[src/rtl/busio.sv]
// busio: shares one external bus between instruction fetch and load/store.
//
// The fetch side is served from a one-entry latch. The memory side is served
// from a completion record of the last memory transaction. A bus transaction
// is issued only when the current request misses. Memory wins when both miss.
//
// Ports
//   clk, reset                 clock, asynchronous active-high reset
//   fetch_address/data/ready   instruction fetch port (word address in)
//   mem_address, mem_store_data, mem_size, mem_signed,
//   mem_load, mem_store        load/store request (held while mem_ready low)
//   mem_load_data, mem_ready   load result and completion
//   ext_address, ext_write_data, ext_write_strobe,
//   ext_instruction, ext_valid registered external bus request
//   ext_ready, ext_read_data   external bus completion and read word
//
// state | meaning
// IDLE  | no transaction in flight; arbitrate misses
// FETCH | instruction read in flight, waiting for ext_ready
// MEM   | load or store in flight, waiting for ext_ready
module busio (
    input  logic        clk,
    input  logic        reset,
    input  logic [31:0] fetch_address,
    output logic [31:0] fetch_data,
    output logic        fetch_ready,
    input  logic [31:0] mem_address,
    input  logic [31:0] mem_store_data,
    input  logic [1:0]  mem_size,
    input  logic        mem_signed,
    input  logic        mem_load,
    input  logic        mem_store,
    output logic [31:0] mem_load_data,
    output logic        mem_ready,
    output logic [31:0] ext_address,
    output logic [31:0] ext_write_data,
    output logic [3:0]  ext_write_strobe,
    output logic        ext_instruction,
    output logic        ext_valid,
    input  logic        ext_ready,
    input  logic [31:0] ext_read_data
);
    typedef enum logic [1:0] {IDLE, FETCH, MEM} state_t;
    state_t state;

    logic        fl_valid;
    logic [31:0] fl_address;
    logic [31:0] fl_data;
    logic [31:0] fetch_issued;

    logic        rec_valid;
    logic [31:0] rec_address;
    logic [1:0]  rec_size;
    logic        rec_signed;
    logic        rec_store;
    logic [31:0] rec_store_data;
    logic [31:0] rec_load_data;

    logic        mem_request;
    logic        rec_match;
    logic [3:0]  lane_strobe;
    logic [31:0] lane_data;
    logic [7:0]  load_byte;
    logic [15:0] load_half;
    logic [31:0] load_value;

    assign mem_request = mem_load | mem_store;

    // Store data only matters for stores; a load hit ignores it.
    assign rec_match = rec_valid
                    && rec_address == mem_address
                    && rec_size == mem_size
                    && rec_signed == mem_signed
                    && rec_store == mem_store
                    && (!mem_store || rec_store_data == mem_store_data);

    assign mem_ready     = !mem_request || rec_match;
    assign mem_load_data = rec_load_data;
    assign fetch_ready   = fl_valid && fl_address == fetch_address;
    assign fetch_data    = fl_data;

    always_comb begin
        lane_strobe = 4'b1111;
        lane_data   = mem_store_data;
        case (mem_address[1:0])
            2'd0:    load_byte = ext_read_data[7:0];
            2'd1:    load_byte = ext_read_data[15:8];
            2'd2:    load_byte = ext_read_data[23:16];
            default: load_byte = ext_read_data[31:24];
        endcase
        load_half  = mem_address[1] ? ext_read_data[31:16] : ext_read_data[15:0];
        load_value = ext_read_data;
        case (mem_size)
            2'd0: begin
                lane_strobe = 4'b0001 << mem_address[1:0];
                lane_data   = {4{mem_store_data[7:0]}};
                load_value  = {{24{mem_signed & load_byte[7]}}, load_byte};
            end
            2'd1: begin
                lane_strobe = mem_address[1] ? 4'b1100 : 4'b0011;
                lane_data   = {2{mem_store_data[15:0]}};
                load_value  = {{16{mem_signed & load_half[15]}}, load_half};
            end
            default: ;
        endcase
    end

    always_ff @(posedge clk or posedge reset) begin
        if (reset) begin
            state            <= IDLE;
            ext_valid        <= 1'b0;
            ext_address      <= 32'h0;
            ext_write_data   <= 32'h0;
            ext_write_strobe <= 4'b0000;
            ext_instruction  <= 1'b0;
            fl_valid         <= 1'b0;
            fl_address       <= 32'h0;
            fl_data          <= 32'h0;
            fetch_issued     <= 32'h0;
            rec_valid        <= 1'b0;
            rec_address      <= 32'h0;
            rec_size         <= 2'd0;
            rec_signed       <= 1'b0;
            rec_store        <= 1'b0;
            rec_store_data   <= 32'h0;
            rec_load_data    <= 32'h0;
        end else begin
            case (state)
                IDLE: begin
                    if (mem_request && !rec_match) begin
                        state            <= MEM;
                        ext_valid        <= 1'b1;
                        ext_address      <= {mem_address[31:2], 2'b00};
                        ext_instruction  <= 1'b0;
                        ext_write_strobe <= mem_store ? lane_strobe : 4'b0000;
                        ext_write_data   <= mem_store ? lane_data : 32'h0;
                    end else if (!fetch_ready) begin
                        state            <= FETCH;
                        ext_valid        <= 1'b1;
                        ext_address      <= {fetch_address[31:2], 2'b00};
                        ext_instruction  <= 1'b1;
                        ext_write_strobe <= 4'b0000;
                        ext_write_data   <= 32'h0;
                        // Latched under this address even if fetch moves on.
                        fetch_issued     <= fetch_address;
                    end
                end
                FETCH: begin
                    if (ext_ready) begin
                        state      <= IDLE;
                        ext_valid  <= 1'b0;
                        fl_valid   <= 1'b1;
                        fl_address <= fetch_issued;
                        fl_data    <= ext_read_data;
                    end
                end
                MEM: begin
                    if (ext_ready) begin
                        state          <= IDLE;
                        ext_valid      <= 1'b0;
                        rec_valid      <= 1'b1;
                        rec_address    <= mem_address;
                        rec_size       <= mem_size;
                        rec_signed     <= mem_signed;
                        rec_store      <= mem_store;
                        rec_store_data <= mem_store_data;
                        rec_load_data  <= load_value;
                        // A store into the latched instruction word makes it stale.
                        if (mem_store && fl_address[31:2] == mem_address[31:2])
                            fl_valid <= 1'b0;
                    end
                end
                default: state <= IDLE;
            endcase
        end
    end
endmodule

[config.mk]
export PLATFORM = asap7
export DESIGN_NAME = busio
export DESIGN_NICKNAME = d
export VERILOG_FILES = /design/src/rtl/busio.sv
export SDC_FILE = /design/constraint.sdc
export NUM_CORES = 1
export LEC_CHECK = 0
export ABC_AREA = 1
export BUFFER_PORTS_ARGS = -buffer_cell BUFx2_ASAP7_75t_R
export CORE_MARGIN = 1.5
export CORE_UTILIZATION = 38
export CORNER = TC
export CTS_CLUSTER_SIZE = 24
export DETAILED_ROUTE_END_ITERATION = 8
export GPL_ROUTABILITY_DRIVEN = 0
export PLACE_DENSITY = 0.55
export SETUP_SLACK_MARGIN = 40.0
export SYNTH_ARGS = -nofsm -noshare
export SYNTH_HDL_FRONTEND = slang
export SYNTH_SLANG_ARGS = --single-unit
export TNS_END_PERCENT = 10
[constraint.sdc]
# times in ps, capacitances in fF
create_clock -name clk -period 1512 [get_ports clk]
set_input_delay 151.2 -clock clk [delete_from_list [all_inputs] [get_ports clk]]
set_output_delay 151.2 -clock clk [all_outputs]
set_load 2 [all_outputs]
[asap7_excerpts/config.mk]
# Excerpt of asap7/config.mk
# A value set with ?= is a default, which the design's own settings replace.
export DONT_USE_CELLS          = *x1p*_ASAP7* *xp*_ASAP7*
export DONT_USE_CELLS          += SDF* ICG*
export MIN_ROUTING_LAYER       ?= M2
export MIN_CLK_ROUTING_LAYER   ?= M4
export MAX_ROUTING_LAYER       ?= M7
[asap7_excerpts/tech.lef]
# Excerpt of asap7/lef/asap7_tech_1x_201209.lef
LAYER M2
  TYPE ROUTING ;
  DIRECTION HORIZONTAL ;
  WIDTH 0.018 ;
  PITCH 0.045 0.036 ;
END M2
LAYER M3
  TYPE ROUTING ;
  DIRECTION VERTICAL ;
  PITCH 0.036 ;
  WIDTH 0.018 ;
END M3
LAYER M4
  TYPE ROUTING ;
  DIRECTION HORIZONTAL ;
  PITCH 0.048 ;
  WIDTH 0.024 ;
END M4
LAYER M5
  TYPE ROUTING ;
  DIRECTION VERTICAL ;
  PITCH 0.048 ;
  WIDTH 0.024 ;
END M5
LAYER M6
  TYPE ROUTING ;
  DIRECTION HORIZONTAL ;
  PITCH 0.064 ;
  WIDTH 0.032 ;
END M6
LAYER M7
  TYPE ROUTING ;
  DIRECTION VERTICAL ;
  PITCH 0.064 ;
  WIDTH 0.032 ;
  TYPE ROUTING ;
  DIRECTION VERTICAL ;
END M7
# Excerpt of asap7/lef/asap7sc7p5t_28_R_1x_220121a.lef
SITE asap7sc7p5t
  CLASS CORE ;
  SIZE 0.054 BY 0.270 ;
END asap7sc7p5t
[asap7_excerpts/setRC.tcl]
# Excerpt of asap7/setRC.tcl
# kohm/um and fF/um, for estimates until the routed wires are extracted.
set_layer_rc -layer M2 -resistance 4.62311E-02 -capacitance 1.84542E-01
set_layer_rc -layer M3 -resistance 3.63251E-02 -capacitance 1.53955E-01
set_layer_rc -layer M4 -resistance 2.03083E-02 -capacitance 1.89434E-01
set_layer_rc -layer M5 -resistance 1.93005E-02 -capacitance 1.71593E-01
set_layer_rc -layer M6 -resistance 1.18619E-02 -capacitance 1.76146E-01
set_layer_rc -layer M7 -resistance 1.25311E-02 -capacitance 1.47030E-01
set_wire_rc -signal -resistance 3.23151E-02 -capacitance 1.73323E-01
set_wire_rc -clock -resistance 5.13971E-02 -capacitance 1.44549E-01
[asap7_excerpts/cells.lib]
/* Excerpt of the cell library that the flow read, with its values unchanged. It holds, for a
   selection of cell families, the type with the most instances after synthesis of the first run.
   Some cells of the worst setup path after layout of the first run are included. Some of that
   path's arcs have their delay table, with only the index points near the path's slews and loads.
   Where several tables fit an arc's edges, the slowest sets its delay; tables that set no delay on
   this path are left out. Further tables are examples, with their first few index points only.
   Units and nominal conditions, the same in each file, are given once. Everything else is left out.
   */
/* asap7/lib/NLDM/asap7sc7p5t_INVBUF_RVT_TT_nldm_220122.lib.gz */
library (asap7sc7p5t_INVBUF_RVT_TT_nldm_211120) {
  delay_model : table_lookup;
  capacitive_load_unit (1,ff);
  leakage_power_unit : "1pW";
  time_unit : "1ps";
  voltage_unit : "1V";
  nom_temperature : 25;
  nom_voltage : 0.7;
  operating_conditions (PVT_0P7V_25C) {
    process : 1;
    temperature : 25;
    voltage : 0.7;
  }
  lu_table_template (delay_template_7x7_x1) {
    variable_1 : input_net_transition;
    variable_2 : total_output_net_capacitance;
  }
  cell (BUFx2_ASAP7_75t_R) {
    area : 0.0729;
    pin (Y) {
      direction : output;
      function : "A";
      max_capacitance : 92.16;
      timing () {
        related_pin : "A";
        timing_sense : positive_unate;
        timing_type : combinational;
        cell_rise (delay_template_7x7_x1) {
          index_1 ("5, 10");
          index_2 ("11.52, 23.04, 46.08, 92.16");
          values ( \
            "38.1179, 60.9729, 106.576, 197.685", \
            "39.8884, 62.7182, 108.327, 199.436" \
          );
        }
      }
    }
    pin (A) {
      direction : input;
      capacitance : 0.534279;
      rise_capacitance : 0.534279;
      fall_capacitance : 0.53423;
    }
  }
  cell (INVx1_ASAP7_75t_R) {
    area : 0.04374;
    leakage_power () {
      value : 51.1588;
    }
    pin (Y) {
      direction : output;
      function : "!A";
      max_capacitance : 46.08;
    }
    pin (A) {
      direction : input;
      capacitance : 0.619928;
      rise_capacitance : 0.619928;
      fall_capacitance : 0.619647;
    }
  }
  cell (INVx2_ASAP7_75t_R) {
    area : 0.05832;
    pin (Y) {
      direction : output;
      function : "!A";
      max_capacitance : 92.16;
      timing () {
        related_pin : "A";
        timing_sense : negative_unate;
        timing_type : combinational;
        cell_rise (delay_template_7x7_x1) {
          index_1 ("40, 80");
          index_2 ("11.52, 23.04, 46.08, 92.16");
          values ( \
            "39.6002, 62.1793, 107.58, 198.812", \
            "53.869, 77.4781, 122.866, 213.88" \
          );
        }
      }
    }
    pin (A) {
      direction : input;
      capacitance : 1.19281;
      rise_capacitance : 1.19281;
      fall_capacitance : 1.19161;
    }
  }
}
/* asap7/lib/NLDM/asap7sc7p5t_OA_RVT_TT_nldm_211120.lib.gz */
library (asap7sc7p5t_OA_RVT_TT_nldm_211120) {
  lu_table_template (delay_template_7x7_x1) {
    variable_1 : input_net_transition;
    variable_2 : total_output_net_capacitance;
  }
  cell (OAI21x1_ASAP7_75t_R) {
    area : 0.11664;
    pin (Y) {
      direction : output;
      function : "(!A1 * !A2) + (!B)";
      max_capacitance : 46.08;
      timing () {
        related_pin : "B";
        timing_sense : negative_unate;
        timing_type : combinational;
        when : "(!A1 * A2)";
        cell_fall (delay_template_7x7_x1) {
          index_1 ("80, 160, 320");
          index_2 ("0.72, 1.44");
          values ( \
            "20.6534, 25.3402", \
            "26.772, 32.9743", \
            "34.6669, 42.8067" \
          );
        }
      }
    }
    pin (A1) {
      direction : input;
      capacitance : 1.1124;
      rise_capacitance : 1.1124;
      fall_capacitance : 1.09705;
    }
    pin (A2) {
      direction : input;
      capacitance : 0.952497;
      rise_capacitance : 0.952497;
      fall_capacitance : 0.952422;
    }
    pin (B) {
      direction : input;
      capacitance : 1.25069;
      rise_capacitance : 1.24855;
      fall_capacitance : 1.25069;
    }
  }
}
/* asap7/lib/NLDM/asap7sc7p5t_SEQ_RVT_TT_nldm_220123.lib */
library (asap7sc7p5t_SEQ_RVT_TT_nldm_220123) {
  power_lut_template (passive_power_template_7x1) {
    variable_1 : input_transition_time;
  }
  cell (DFFASRHQNx1_ASAP7_75t_R) {
    area : 0.37908;
    leakage_power () {
      value : 288.555;
    }
    pin (QN) {
      direction : output;
      function : "IQN";
      max_capacitance : 46.08;
    }
    pin (CLK) {
      direction : input;
      capacitance : 0.462899;
      rise_capacitance : 0.462899;
      fall_capacitance : 0.461096;
      internal_power () {
        when : "(!D * !RESETN * !SETN * !QN)";
        rise_power (passive_power_template_7x1) {
          index_1 ("5, 10");
          values ( \
            "0.267014, 0.264108" \
          );
        }
      }
    }
    pin (D) {
      direction : input;
      capacitance : 0.561679;
      rise_capacitance : 0.561679;
      fall_capacitance : 0.558755;
    }
    pin (RESETN) {
      direction : input;
      capacitance : 0.73979;
      rise_capacitance : 0.73979;
      fall_capacitance : 0.737324;
    }
    pin (SETN) {
      direction : input;
      capacitance : 1.07945;
      rise_capacitance : 1.07724;
      fall_capacitance : 1.07945;
    }
    ff (IQN,IQNN) {
      clear : "!SETN";
      clocked_on : "CLK";
      next_state : "!D";
      preset : "!RESETN";
    }
  }
}
/* asap7/lib/NLDM/asap7sc7p5t_SIMPLE_RVT_TT_nldm_211120.lib.gz */
library (asap7sc7p5t_SIMPLE_RVT_TT_nldm_211120) {
  lu_table_template (delay_template_7x7_x1) {
    variable_1 : input_net_transition;
    variable_2 : total_output_net_capacitance;
  }
  cell (NAND2x2_ASAP7_75t_R) {
    area : 0.1458;
    pin (Y) {
      direction : output;
      function : "(!A) + (!B)";
      max_capacitance : 92.16;
      timing () {
        related_pin : "A";
        timing_sense : negative_unate;
        timing_type : combinational;
        cell_rise (delay_template_7x7_x1) {
          index_1 ("40, 80, 160");
          index_2 ("23.04, 46.08");
          values ( \
            "66.3631, 112.205", \
            "81.7271, 126.992", \
            "110.895, 157.637" \
          );
        }
      }
    }
    pin (A) {
      direction : input;
      capacitance : 1.92205;
      rise_capacitance : 1.92205;
      fall_capacitance : 1.84754;
    }
    pin (B) {
      direction : input;
      capacitance : 2.03952;
      rise_capacitance : 2.03814;
      fall_capacitance : 2.03952;
    }
  }
  cell (NOR2x1_ASAP7_75t_R) {
    area : 0.08748;
    leakage_power () {
      value : 82.0628;
    }
    pin (Y) {
      direction : output;
      function : "(!A * !B)";
      max_capacitance : 46.08;
      timing () {
        related_pin : "A";
        timing_sense : negative_unate;
        timing_type : combinational;
        cell_fall (delay_template_7x7_x1) {
          index_1 ("80, 160");
          index_2 ("0.72, 1.44, 2.88");
          values ( \
            "24.4864, 29.4085, 37.7984", \
            "33.0952, 39.8485, 51.2644" \
          );
        }
      }
    }
    pin (A) {
      direction : input;
      capacitance : 1.00136;
      rise_capacitance : 0.963743;
      fall_capacitance : 1.00136;
    }
    pin (B) {
      direction : input;
      capacitance : 1.01718;
      rise_capacitance : 1.01718;
      fall_capacitance : 1.01471;
    }
  }
}
Use of the excerpt's cells after synthesis of the first run
{"cell": "INVx1", "count": 285, "area_um2": 12.466}
{"cell": "NOR2x1", "count": 272, "area_um2": 23.795}
{"cell": "DFFASRHQNx1", "count": 268, "area_um2": 101.593}
{"cell": "OAI21x1", "count": 97, "area_um2": 11.314}
{"cell": "BUFx2", "count": 64, "area_um2": 4.666}
{"cell": "NAND2x2", "count": 30, "area_um2": 4.374}
{"cell": "INVx2", "count": 2, "area_um2": 0.117}
{"cell": "other types (29)", "count": 832, "area_um2": 87.801}
{"cell": "total", "count": 1850, "area_um2": 246.125}

Slew, load and delay along the final worst setup path of the first run
Extracted parasitics: loads include the wires, and delays are computed at the effective capacitance, not at the whole load.
{"block": "layout_launch", "path_type": "input port to flip-flop", "input_arrival_ps": 151.2}
{"cell": "BUFx2", "arc": "A -> Y", "edge_in_out": "rise -> rise", "input_wire_delay_ps": 0.1, "input_slew_ps": 0.2, "output_load_fF": 27.40, "arc_delay_ps": 58.5, "out_arrival_ps": 209.8}
{"cell": "NOR2x1", "arc": "A -> Y", "edge_in_out": "rise -> fall", "input_wire_delay_ps": 18.8, "input_slew_ps": 147.5, "output_load_fF": 2.59, "arc_delay_ps": 46.9, "out_arrival_ps": 275.5}
{"cell": "INVx2", "arc": "A -> Y", "edge_in_out": "fall -> rise", "input_wire_delay_ps": 0.2, "input_slew_ps": 50.4, "output_load_fF": 40.36, "arc_delay_ps": 82.6, "out_arrival_ps": 358.3}
{"cell": "OAI21x1", "arc": "B -> Y", "edge_in_out": "rise -> fall", "input_wire_delay_ps": 2.6, "input_slew_ps": 203.9, "output_load_fF": 0.71, "arc_delay_ps": 28.9, "out_arrival_ps": 389.7}
{"cell": "BUFx3", "arc": "A -> Y", "edge_in_out": "fall -> fall", "input_wire_delay_ps": 0.1, "input_slew_ps": 36.0, "output_load_fF": 45.27, "arc_delay_ps": 65.2, "out_arrival_ps": 455.0}
{"cell": "NAND2x2", "arc": "A -> Y", "edge_in_out": "fall -> rise", "input_wire_delay_ps": 15.8, "input_slew_ps": 129.7, "output_load_fF": 33.71, "arc_delay_ps": 118.9, "out_arrival_ps": 589.7}
{"cell": "BUFx3", "arc": "A -> Y", "edge_in_out": "rise -> rise", "input_wire_delay_ps": 6.3, "input_slew_ps": 178.9, "output_load_fF": 37.64, "arc_delay_ps": 83.3, "out_arrival_ps": 679.3}
{"cell": "NAND2x1", "arc": "B -> Y", "edge_in_out": "rise -> fall", "input_wire_delay_ps": 21.1, "input_slew_ps": 141.9, "output_load_fF": 1.39, "arc_delay_ps": 24.9, "out_arrival_ps": 725.3}
{"cell": "OAI21x1", "arc": "B -> Y", "edge_in_out": "fall -> rise", "input_wire_delay_ps": 0.2, "input_slew_ps": 34.2, "output_load_fF": 0.75, "arc_delay_ps": 12.5, "out_arrival_ps": 738.0}
{"block": "layout_capture", "t_arrival_ps": 738.1, "t_required_ps": 1574.0, "path_slack_ps": 835.9}

==> metrics, run 1 <==
Overflow after GRT 0; die outline width 28.4 microns; top cell type's share of synthesized area 41.3%; post-cts resize count 0; Netlist cell types 36; Iter 0 DRT Violations 363; Ys Warns 1; Initial Util 38.5%; antenna cell count 0; Area Overhead vs Synth 15.5%; commonest non-fill, non-tap cell in the layout INVx1; Hold Path Depth 1; crit path time final 676 ps; clock-pin slew on the worst setup and hold paths 15 ps; number of buffers added on ports 269; failing checks max-slew violations; Hold-fix buffers, CTS 0; first-pass GRT wire length 9760 microns; row count 93; Max-Cap Viols 0; Hold Path Origin ext_write_strobe[2]$_DFFE_PP0P_; Clock Sinks 268; Die Y 28.4 microns; io pins 272; Peak Freq 1480 MHz; post-synthesis sequential area ratio 41.3%; htree depth 1; Power Density 4000 nW/um^2; Post-CTS Setup Bufs 0; number of global-route vias before repair 15946; Total Power 0.00114 W; Pins Over Slew Limit 151; filler instances 3486; crit path kind in2reg; predominant post-synthesis flop cell DFFASRHQNx1; Inserted Clock Buffers 18; Startpoint Class input pin; syn_area_per_cell 0.133 sq um; final hold vios 0; worst hold endpoint ext_write_strobe[2]$_DFFE_PP0P_; first-pass iteration count of the detailed router 4; leading area contributor after synthesis DFFASRHQNx1; Core Area 639 sq um; final WL 6770 microns; CTS max path bufs 3; Leakage 175 nW; end of the worst register-to-register path fetch_issued[17]$_DFFE_PP0P_; Fin Setup TNS 0 ps; number of vias per cell 6.90; status finished with violations; Cells after Synth 1850; Die ar. 809 sq um; R2R depth 13; largest net degree at the start of global routing 183; Detail Route Antenna Nets 0; DR DRC count 0; Hold Path Class reg2reg; Area contributors post-synth DFFASRHQNx1 41%, NOR2x1 9.7%, NAND2x1 8.1%; RSZ-0062 raised after global routing false; HPWL Detailed 5220 microns; via count 17720; crit share post-route 44.7%; Worst-Margin Slew 483 ps; Mapped Area 246 sq um; WL/cell 2.64 microns; share of cells above drive strength 1 24.3%; slew margin rel. -51.0%; FFs w/ async S/R, synth 100%; gr usage total 9.76%; worst-skew pair later-pin latency 95 ps; CP arrival 738 ps; most frequent cells in the layout 283 x INVx1, 272 x NOR2x1, 272 x BUFx2; clock skew 13.3 ps; Root Driver BUFx8; CTS tree built; peak supply drop 1.14 mV; Worst Setup End Kind flip-flop; CP required 1574 ps; Setup-failing EPs final 0; worst reg2reg path startpoint rec_address[23]$_DFFE_PP0P_; flop-to-flop setup slack 921 ps; Yosys reg bits 268; Worst Setup SP mem_store; Crit Path Max Fanout 38; Final nets 2461
synth_stat cells, drive strengths merged (6+ instances only):
cell / count
OR3: 6
AND4: 7
AND3: 10
NOR2: 273
XOR2: 33
XNOR2: 26
AND2: 91
AO22: 28
AOI22: 19
OR2: 22
INV: 287
AOI21: 49
DFFASRHQN: 268
OA211: 15
BUF: 94
OA21: 32
NOR3: 10
OAI22: 11
AO21: 151
OAI21: 97
NAND2: 257
OR4: 12
NAND3: 16
AO221: 28
cell families (layout without fill, tap and decap cells):
logic type	count (synthesis)	after routing	share of synthesized area [%]
and+or+nand+nor	705	705	26.7
AOI/OAI and AO/OA	435	435	19.6
other	2	270	0.0355
DFF	268	268	41.3
buffers and inverters	381	598	8.60
xor gates and xnor gates	59	59	3.84
state kept, by name (all words and copies together) (netlist names):
| signal | flops |
|---|---|
| ext_write_data | 32 |
| fetch_data | 32 |
| fetch_issued | 32 |
| fl_address | 32 |
| mem_load_data | 32 |
| rec_address | 32 |
| rec_store_data | 32 |
| ext_address | 30 |
| ext_write_strobe | 4 |
| rec_size | 2 |
| state | 2 |
| ext_instruction | 1 |
| ext_valid | 1 |
| fl_valid | 1 |
| rec_signed | 1 |
| rec_store | 1 |
| rec_valid | 1 |
report_power, final:
group	switching [W]	total (W)	internal, W	leakage (nW)
logic	0.000298	0.000540	0.000241	120
clock network	0.0000810	0.000170	0.0000889	10.4
registers	0.0000862	0.000428	0.000342	45.1
layout make-up:
class                      count  area [sq um]  share of cell area, %
multi-input combinational   1199           123                   43.4
inverter                     287          12.6                   4.45
clock inverter                 5         0.962                  0.339
tap                          233          6.79                   2.39
tie                          270          11.8                   4.15
sequential                   268           102                   35.7
timing repair buffer         281          20.8                   7.33
clock buffer                  25          6.31                   2.22
stage by stage:
step                      instances  setup slack [ps]  utilization (%)  hold WS, ps  instance area (sq um)
final                          2568               836             44.5         55.8                    284
after global placement         2538               769             43.4         56.1                    277
after floorplan                2118               620                -         54.0                    258
after CTS                      2568               842             44.5         56.5                    284
after global routing           2568               826             44.5         57.3                    284
after detailed placement       2538               759             43.4         56.9                    277
worst max-delay path by stage:
stage	end	slack, ps	depth (start not counted)
finish	fetch_issued[17]$_DFFE_PP0P_	836	9
global route	fetch_issued[12]$_DFFE_PP0P_	826	9
CTS	mem_ready	842	6
detailed placement	fetch_issued[1]$_DFFE_PP0P_	759	9
global placement	fetch_issued[1]$_DFFE_PP0P_	769	9
floorplan	ext_address[10]$_DFFE_PP0P_	620	1
critical path, cell delays in order:
cell and delay [ps]:
BUFx2 59, NOR2x1 47, INVx2 83, OAI21x1 29
BUFx3 65, NAND2x2 119, BUFx3 83, NAND2x1 25
OAI21x1 13
per-layer routing:
metal	global-route usage (%)	vias to the layer above	wire (microns)
M7	0	-	0
M6	0	0	0
M5	3.03	4	374
M4	2.34	227	572
M3	20.0	961	3290
M2	22.2	10020	2530
M1	-	6508	-
Power figures use the tool's default switching activity.
==> run 2, diff against run 1 <==
Settings changed: PLACE_DENSITY 0.55 to 0.58.
Clock period 1512 ps to 560 ps, I/O delays scaled along.
==> run 2 against run 1 <==
The run now ends clean. Clock power grew to 2.8 times the previous value. Via count grew 3.7%. Global-route usage grew 0.12 points. Hold slack lost 52 ps. Total power grew to 2.7 times the previous value. First-iteration DRC count grew 27%. Largest cell class unchanged.
==> metrics, run 2 (same netlist as run 1, synthesis figures left out) <==
CP required 504 ps (-1070 ps); Area Overhead vs Synth 18.9%; Max-Cap Viols 0 (unchanged); placed inst area 278 sq um (+0.31%); commonest non-fill, non-tap cell in the layout BUFx2; number of buffers added on ports 269 (unchanged); Die Y 28.4 microns (unchanged); Clock Sinks 268 (unchanged); number of vias per cell 6.86 (-0.53%); Placed Cells incl. Taps 2543 (+0.20%); share of cells above drive strength 1 27.6% (+3.3 points); peak supply drop 3.00 mV (+160%); Initial Util 38.5% (unchanged); CTS max path bufs 3 (unchanged); Pins Over Slew Limit 0 (-100%); Setup-failing EPs final 0 (unchanged); Worst Setup SP rec_size[1]$_DFFE_PP0P_; Iter 0 DRT Violations 460 (+27%); Peak Freq 2030 MHz; worst reg2reg path startpoint fl_address[9]$_DFFE_PP0P_; final hold vios 0 (unchanged); Inserted Clock Buffers 18 (unchanged); worst-skew pair later-pin latency 90 ps (-5 ps); Worst-Margin Slew 303 ps (-180 ps); Hold WS 3.34 ps (-52.5 ps); antenna cell count 0 (unchanged); Final nets 2568 (+4.3%); first-pass iteration count of the detailed router 4 (unchanged); io pins 272 (unchanged); via count 18368 (+3.7%); RSZ-0062 raised after global routing false; WL/cell 2.54 microns (-3.5%); first-pass GRT wire length 9940 microns (+1.9%); Worst Setup End Kind output port; final std cells w/o fill 2676 (+4.2%); Detail Route Antenna Nets 0 (unchanged); row count 93 (unchanged); slew margin rel. 5.28% (+56 points); final WL 6810 microns (+0.58%); DR DRC count 0 (unchanged); crit path time final 493 ps; htree depth 1 (unchanged); status complete, no violations; Crit Path Max Fanout 32 (-16%); number of global-route vias before repair 16593 (+4.1%); Hold Path Class in2reg; crit path kind reg2out; cell area after layout 293 sq um (+2.9%); Core Area 639 sq um (unchanged); Root Driver BUFx8; most frequent cells in the layout 374 x BUFx2, 283 x INVx1, 272 x NOR2x1; Overflow after GRT 0 (unchanged); gr usage total 9.87% (+0.12 points); fin util 45.8% (+1.3 points); Startpoint Class flip-flop; Power Density 10600 nW/um^2 (+160%); largest net degree at the start of global routing 135 (-26%); crit share post-route 88.0%; Leakage 185 nW (+5.3%); clock skew 9.04 ps (-4.28 ps); CP arrival 437 ps (-301 ps); clock-pin slew on the worst setup and hold paths 16 ps (about the same); Fin Setup TNS 0 ps (unchanged); Die ar. 809 sq um (unchanged); HPWL Detailed 5190 microns (-0.41%); Post-CTS Setup Bufs 0 (unchanged); Hold Path Origin fetch_address[20]; CTS tree built; die outline width 28.4 microns (unchanged)
==> run 2: cell types whose count changed in the layout (fill, tap and decap cells not counted), sizes merged <==
cell	change
BUF	+110
CKINVDC	-2
==> run 2: path summary, 6_finish.rpt <==
kind,end,slack [ps],cells past startpoint
max,mem_ready,67,11
min,fetch_issued[20]$_DFFE_PP0P_,3,3
max reg2reg,fetch_issued[12]$_DFFE_PP0P_,114,10
min reg2reg,ext_write_data[12]$_DFFE_PP0P_,56,1
max in group asynchronous,fetch_data[27]$_DFFE_PP0P_,363,4
min in group asynchronous,ext_write_data[19]$_DFFE_PP0P_,7,3
==> run 2: stage by stage <==
stage               setup WS [ps]  total power, W
floorplan                     142         0.00234
global placement              125         0.00262
detailed placement            122         0.00263
CTS                          50.7         0.00311
global route                 47.3         0.00322
finish                       67.2         0.00310
==> run 2: critical path: stages, from the launching register on <==
cell and delay (ps):
DFFASRHQNx1 73, NAND2x1 29, INVx1 17, NOR2x1 14
NAND2x1 12, NOR2x1 12, NAND2x1 10, NOR2x1 14
NAND3x1 12, OAI21x1 39, BUFx4f 64, BUFx2 40
==> run 2: final cells by class <==
cell class	count	area, sq um
tap	233	6.79
clock buffer	28	7.04
fill	3380	346
clock inverter	3	0.248
sequential	268	102
tie	270	11.8
timing repair buffer	388	29.1
multi-input combinational	1199	123
inverter	287	12.7
==> run 2: what timing repair did <==
item	4_1_cts	5_1_grt
hold endpoints to repair	167	9
gates resized for setup	0	2
endpoints found under the setup margin	0	1
hold buffers	93	9
==> run 2: metal layers <==
metal	vias to the layer above	share of wire (%)	wire length, microns	global-route usage (%)
M1	6723	-	-	-
M3	1066	48	3290	20.1
M6	0	0	0	0
M7	-	0	0	0
M5	0	4.6	313	2.57
M2	10361	38	2590	23.3
M4	218	9.0	615	2.20
==> run 2: power breakdown <==
part	total [W]	internal [W]	switching [W]
clock network	0.000474	0.000263	0.000211
logic	0.00147	0.000658	0.000810
registers	0.00116	0.000923	0.000233
total	0.00310	0.00184	0.00125
==> run 3, diff against run 2 <==
Settings changed: PLACE_DENSITY 0.58 to default.
==> run 3 against run 2 <==
The run now ends with max-slew violations unresolved. Sequential power hardly changed. Register-to-register slack worse by 8 ps. Clock power is 1% higher. Critical path depth is 1 lower. Cell count is 0.37% higher. Total power is 0.46% higher. Die area stayed put. Combinational power hardly changed. Non-clock buffer count is 9 higher. Critical path type unchanged. First-iteration DRC count is 11% lower. Wire length is 0.66% higher. Hold slack worse by 1.2 ps.
==> metrics, run 3 (same netlist as run 1, synthesis figures left out) <==
Final nets 2577 (+0.35%); WL/cell 2.55 microns (+0.29%); Hold Path Class in2reg; Die Y 28.4 microns (unchanged); Die ar. 809 sq um (unchanged); clock-pin slew on the worst setup and hold paths 19 ps (+3 ps); number of vias per cell 6.90 (+0.59%); dpl ws 114 ps (-8.14 ps); Leakage 187 nW (+1.2%); number of buffers added on ports 269 (unchanged); commonest non-fill, non-tap cell in the layout BUFx2; Overflow after GRT 0 (unchanged); CP required 504 ps (about the same); Hold Path Depth 3 (unchanged); RSZ-0062 raised after global routing false; Core Area 639 sq um (unchanged); M2 Wirelength 2630 microns (+1.5%); Hold Path Origin fetch_address[7]; most frequent cells in the layout 377 x BUFx2, 283 x INVx1, 272 x NOR2x1; DR DRC count 0 (unchanged); Area Overhead vs Synth 19.4%; end of the worst register-to-register path fetch_issued[22]$_DFFE_PP0P_; Fin Setup TNS 0 ps (unchanged); peak supply drop 3.07 mV (+2.4%); Detail Route Antenna Nets 0 (unchanged); number of global-route vias before repair 16662 (+0.42%); crit path kind reg2out; Crit Path Max Fanout 32 (unchanged); htree depth 1 (unchanged); worst hold endpoint fetch_issued[7]$_DFFE_PP0P_; HPWL Detailed 5250 microns (+1.1%); first-pass iteration count of the detailed router 4 (unchanged); CTS max path bufs 3 (unchanged); CTS tree built; Peak Freq 1990 MHz (-1.7%); first-pass GRT wire length 9970 microns (+0.29%); CP arrival 446 ps (+9 ps); Power Density 10600 nW/um^2 (about the same); Inserted Clock Buffers 18 (unchanged); fin worst setup slack 58.4 ps (-8.72 ps); die outline width 28.4 microns (unchanged); Worst Setup End Kind output port; Startpoint Class flip-flop; Worst-Margin Slew 324 ps (+20.6 ps); Setup-failing EPs final 0 (unchanged); M3 wire len 3310 microns (+0.61%); Iter 0 DRT Violations 410 (-11%); worst reg2reg path startpoint fl_address[9]$_DFFE_PP0P_; gr usage total 9.89% (+0.017 points); final hold vios 0 (unchanged); slew margin rel. -1.16% (-6.4 points); Root Driver BUFx8; row count 93 (unchanged); crit share post-route 89.6% (+1.6 points); R2R depth 10 (unchanged); Pins Over Slew Limit 19 (+19); crit path time final 502 ps (+8.72 ps); clock skew 9.94 ps (+0.904 ps); largest net degree at the start of global routing 135 (unchanged); Initial Util 38.5% (unchanged); filler instances 3375 (-0.15%); Post-CTS Setup Bufs 0 (unchanged); Max-Cap Viols 0 (unchanged); flop-to-flop setup slack 106 ps (-8 ps); io pins 272 (unchanged); antenna cell count 0 (unchanged); worst-skew pair later-pin latency 91 ps (about the same); status finished with violations; failing checks max-slew violations; via count 18546 (+0.97%); Clock Sinks 268 (unchanged); final WL 6850 microns (+0.66%); share of cells above drive strength 1 27.9% (+0.30 points); WL M4 606 microns (-1.5%)
## run 3: cell types whose count changed in the layout (fill, tap and decap cells not counted)
cell,delta
BUFx4,+1
INVx5,-1
INVx3,+3
BUFx3,+1
BUFx10,+1
BUFx6f,+1
BUFx24,+1
BUFx2,+3
INVx8,+1
BUFx4f,-1
## run 3: cell type report
type / instances / area, sq um / area share (%)
Clock buffer: 26 / 6.90 / 2.35
Clock inverter: 6 / 0.510 / 0.174
Inverter: 287 / 12.7 / 4.32
Multi-Input combinational cell: 1199 / 123 / 41.9
Sequential cell: 268 / 102 / 34.6
Tap cell: 233 / 6.79 / 2.31
Tie cell: 270 / 11.8 / 4.02
Timing Repair Buffer: 397 / 30.3 / 10.3
## run 3: power by group
group	internal [W]	total, W	leakage [nW]	switching [W]
logic	0.000661	0.00148	130	0.000816
clock network	0.000262	0.000480	11.3	0.000218
registers	0.000923	0.00116	45.1	0.000234
## run 3: repair_timing
action,CTS,global route
hold endpoints to repair,162,6
gates resized for setup,0,1
hold buffers,103,4
setup endpoints to repair,0,1
## run 3: routing by layer
layer	share of wire, %	GRT usage [%]	vias up
M7	0	0	-
M6	0	0	0
M5	4.5	2.43	0
M4	8.8	1.99	216
M3	48	20.2	1081
M2	38	23.5	10507
M1	-	-	6742
## run 3: worst max path at each step
stage	cells past startpoint	slack (ps)	to	startpoint
4_1_cts	10	54	mem_ready	rec_address[23]$_DFFE_PP0P_
6_report	10	58	mem_ready	rec_address[23]$_DFFE_PP0P_
3_3_place_gp	11	122	mem_ready	mem_address[1]
2_1_floorplan	1	142	ext_address[10]$_DFFE_PP0P_	reset
5_1_grt	10	40	mem_ready	rec_address[23]$_DFFE_PP0P_
3_5_place_dp	11	114	mem_ready	mem_address[1]
## run 3: worst max-delay path, stage by stage, from the launching register on
cell	delay, ps
DFFASRHQNx1	79
NOR2x1	31
NOR2x1	21
NAND2x1	16
NOR2x1	14
NAND2x1	15
NOR2x1	16
NAND3x1	16
OAI21x1	29
BUFx4	68
BUFx2	42
## run 3: through the flow
step	std cells	cell area [sq um]	total power [W]	hold slack [ps]	util, %
4_1_cts	2681	293	0.00312	0.0139	45.9
5_1_grt	2686	294	0.00322	0.251	46.0
6_report	2686	294	0.00311	2.16	46.0
2_1_floorplan	2118	258	0.00234	52.4	-
3_5_place_dp	2546	278	0.00263	56.2	43.6
3_3_place_gp	2546	278	0.00262	56.1	43.6
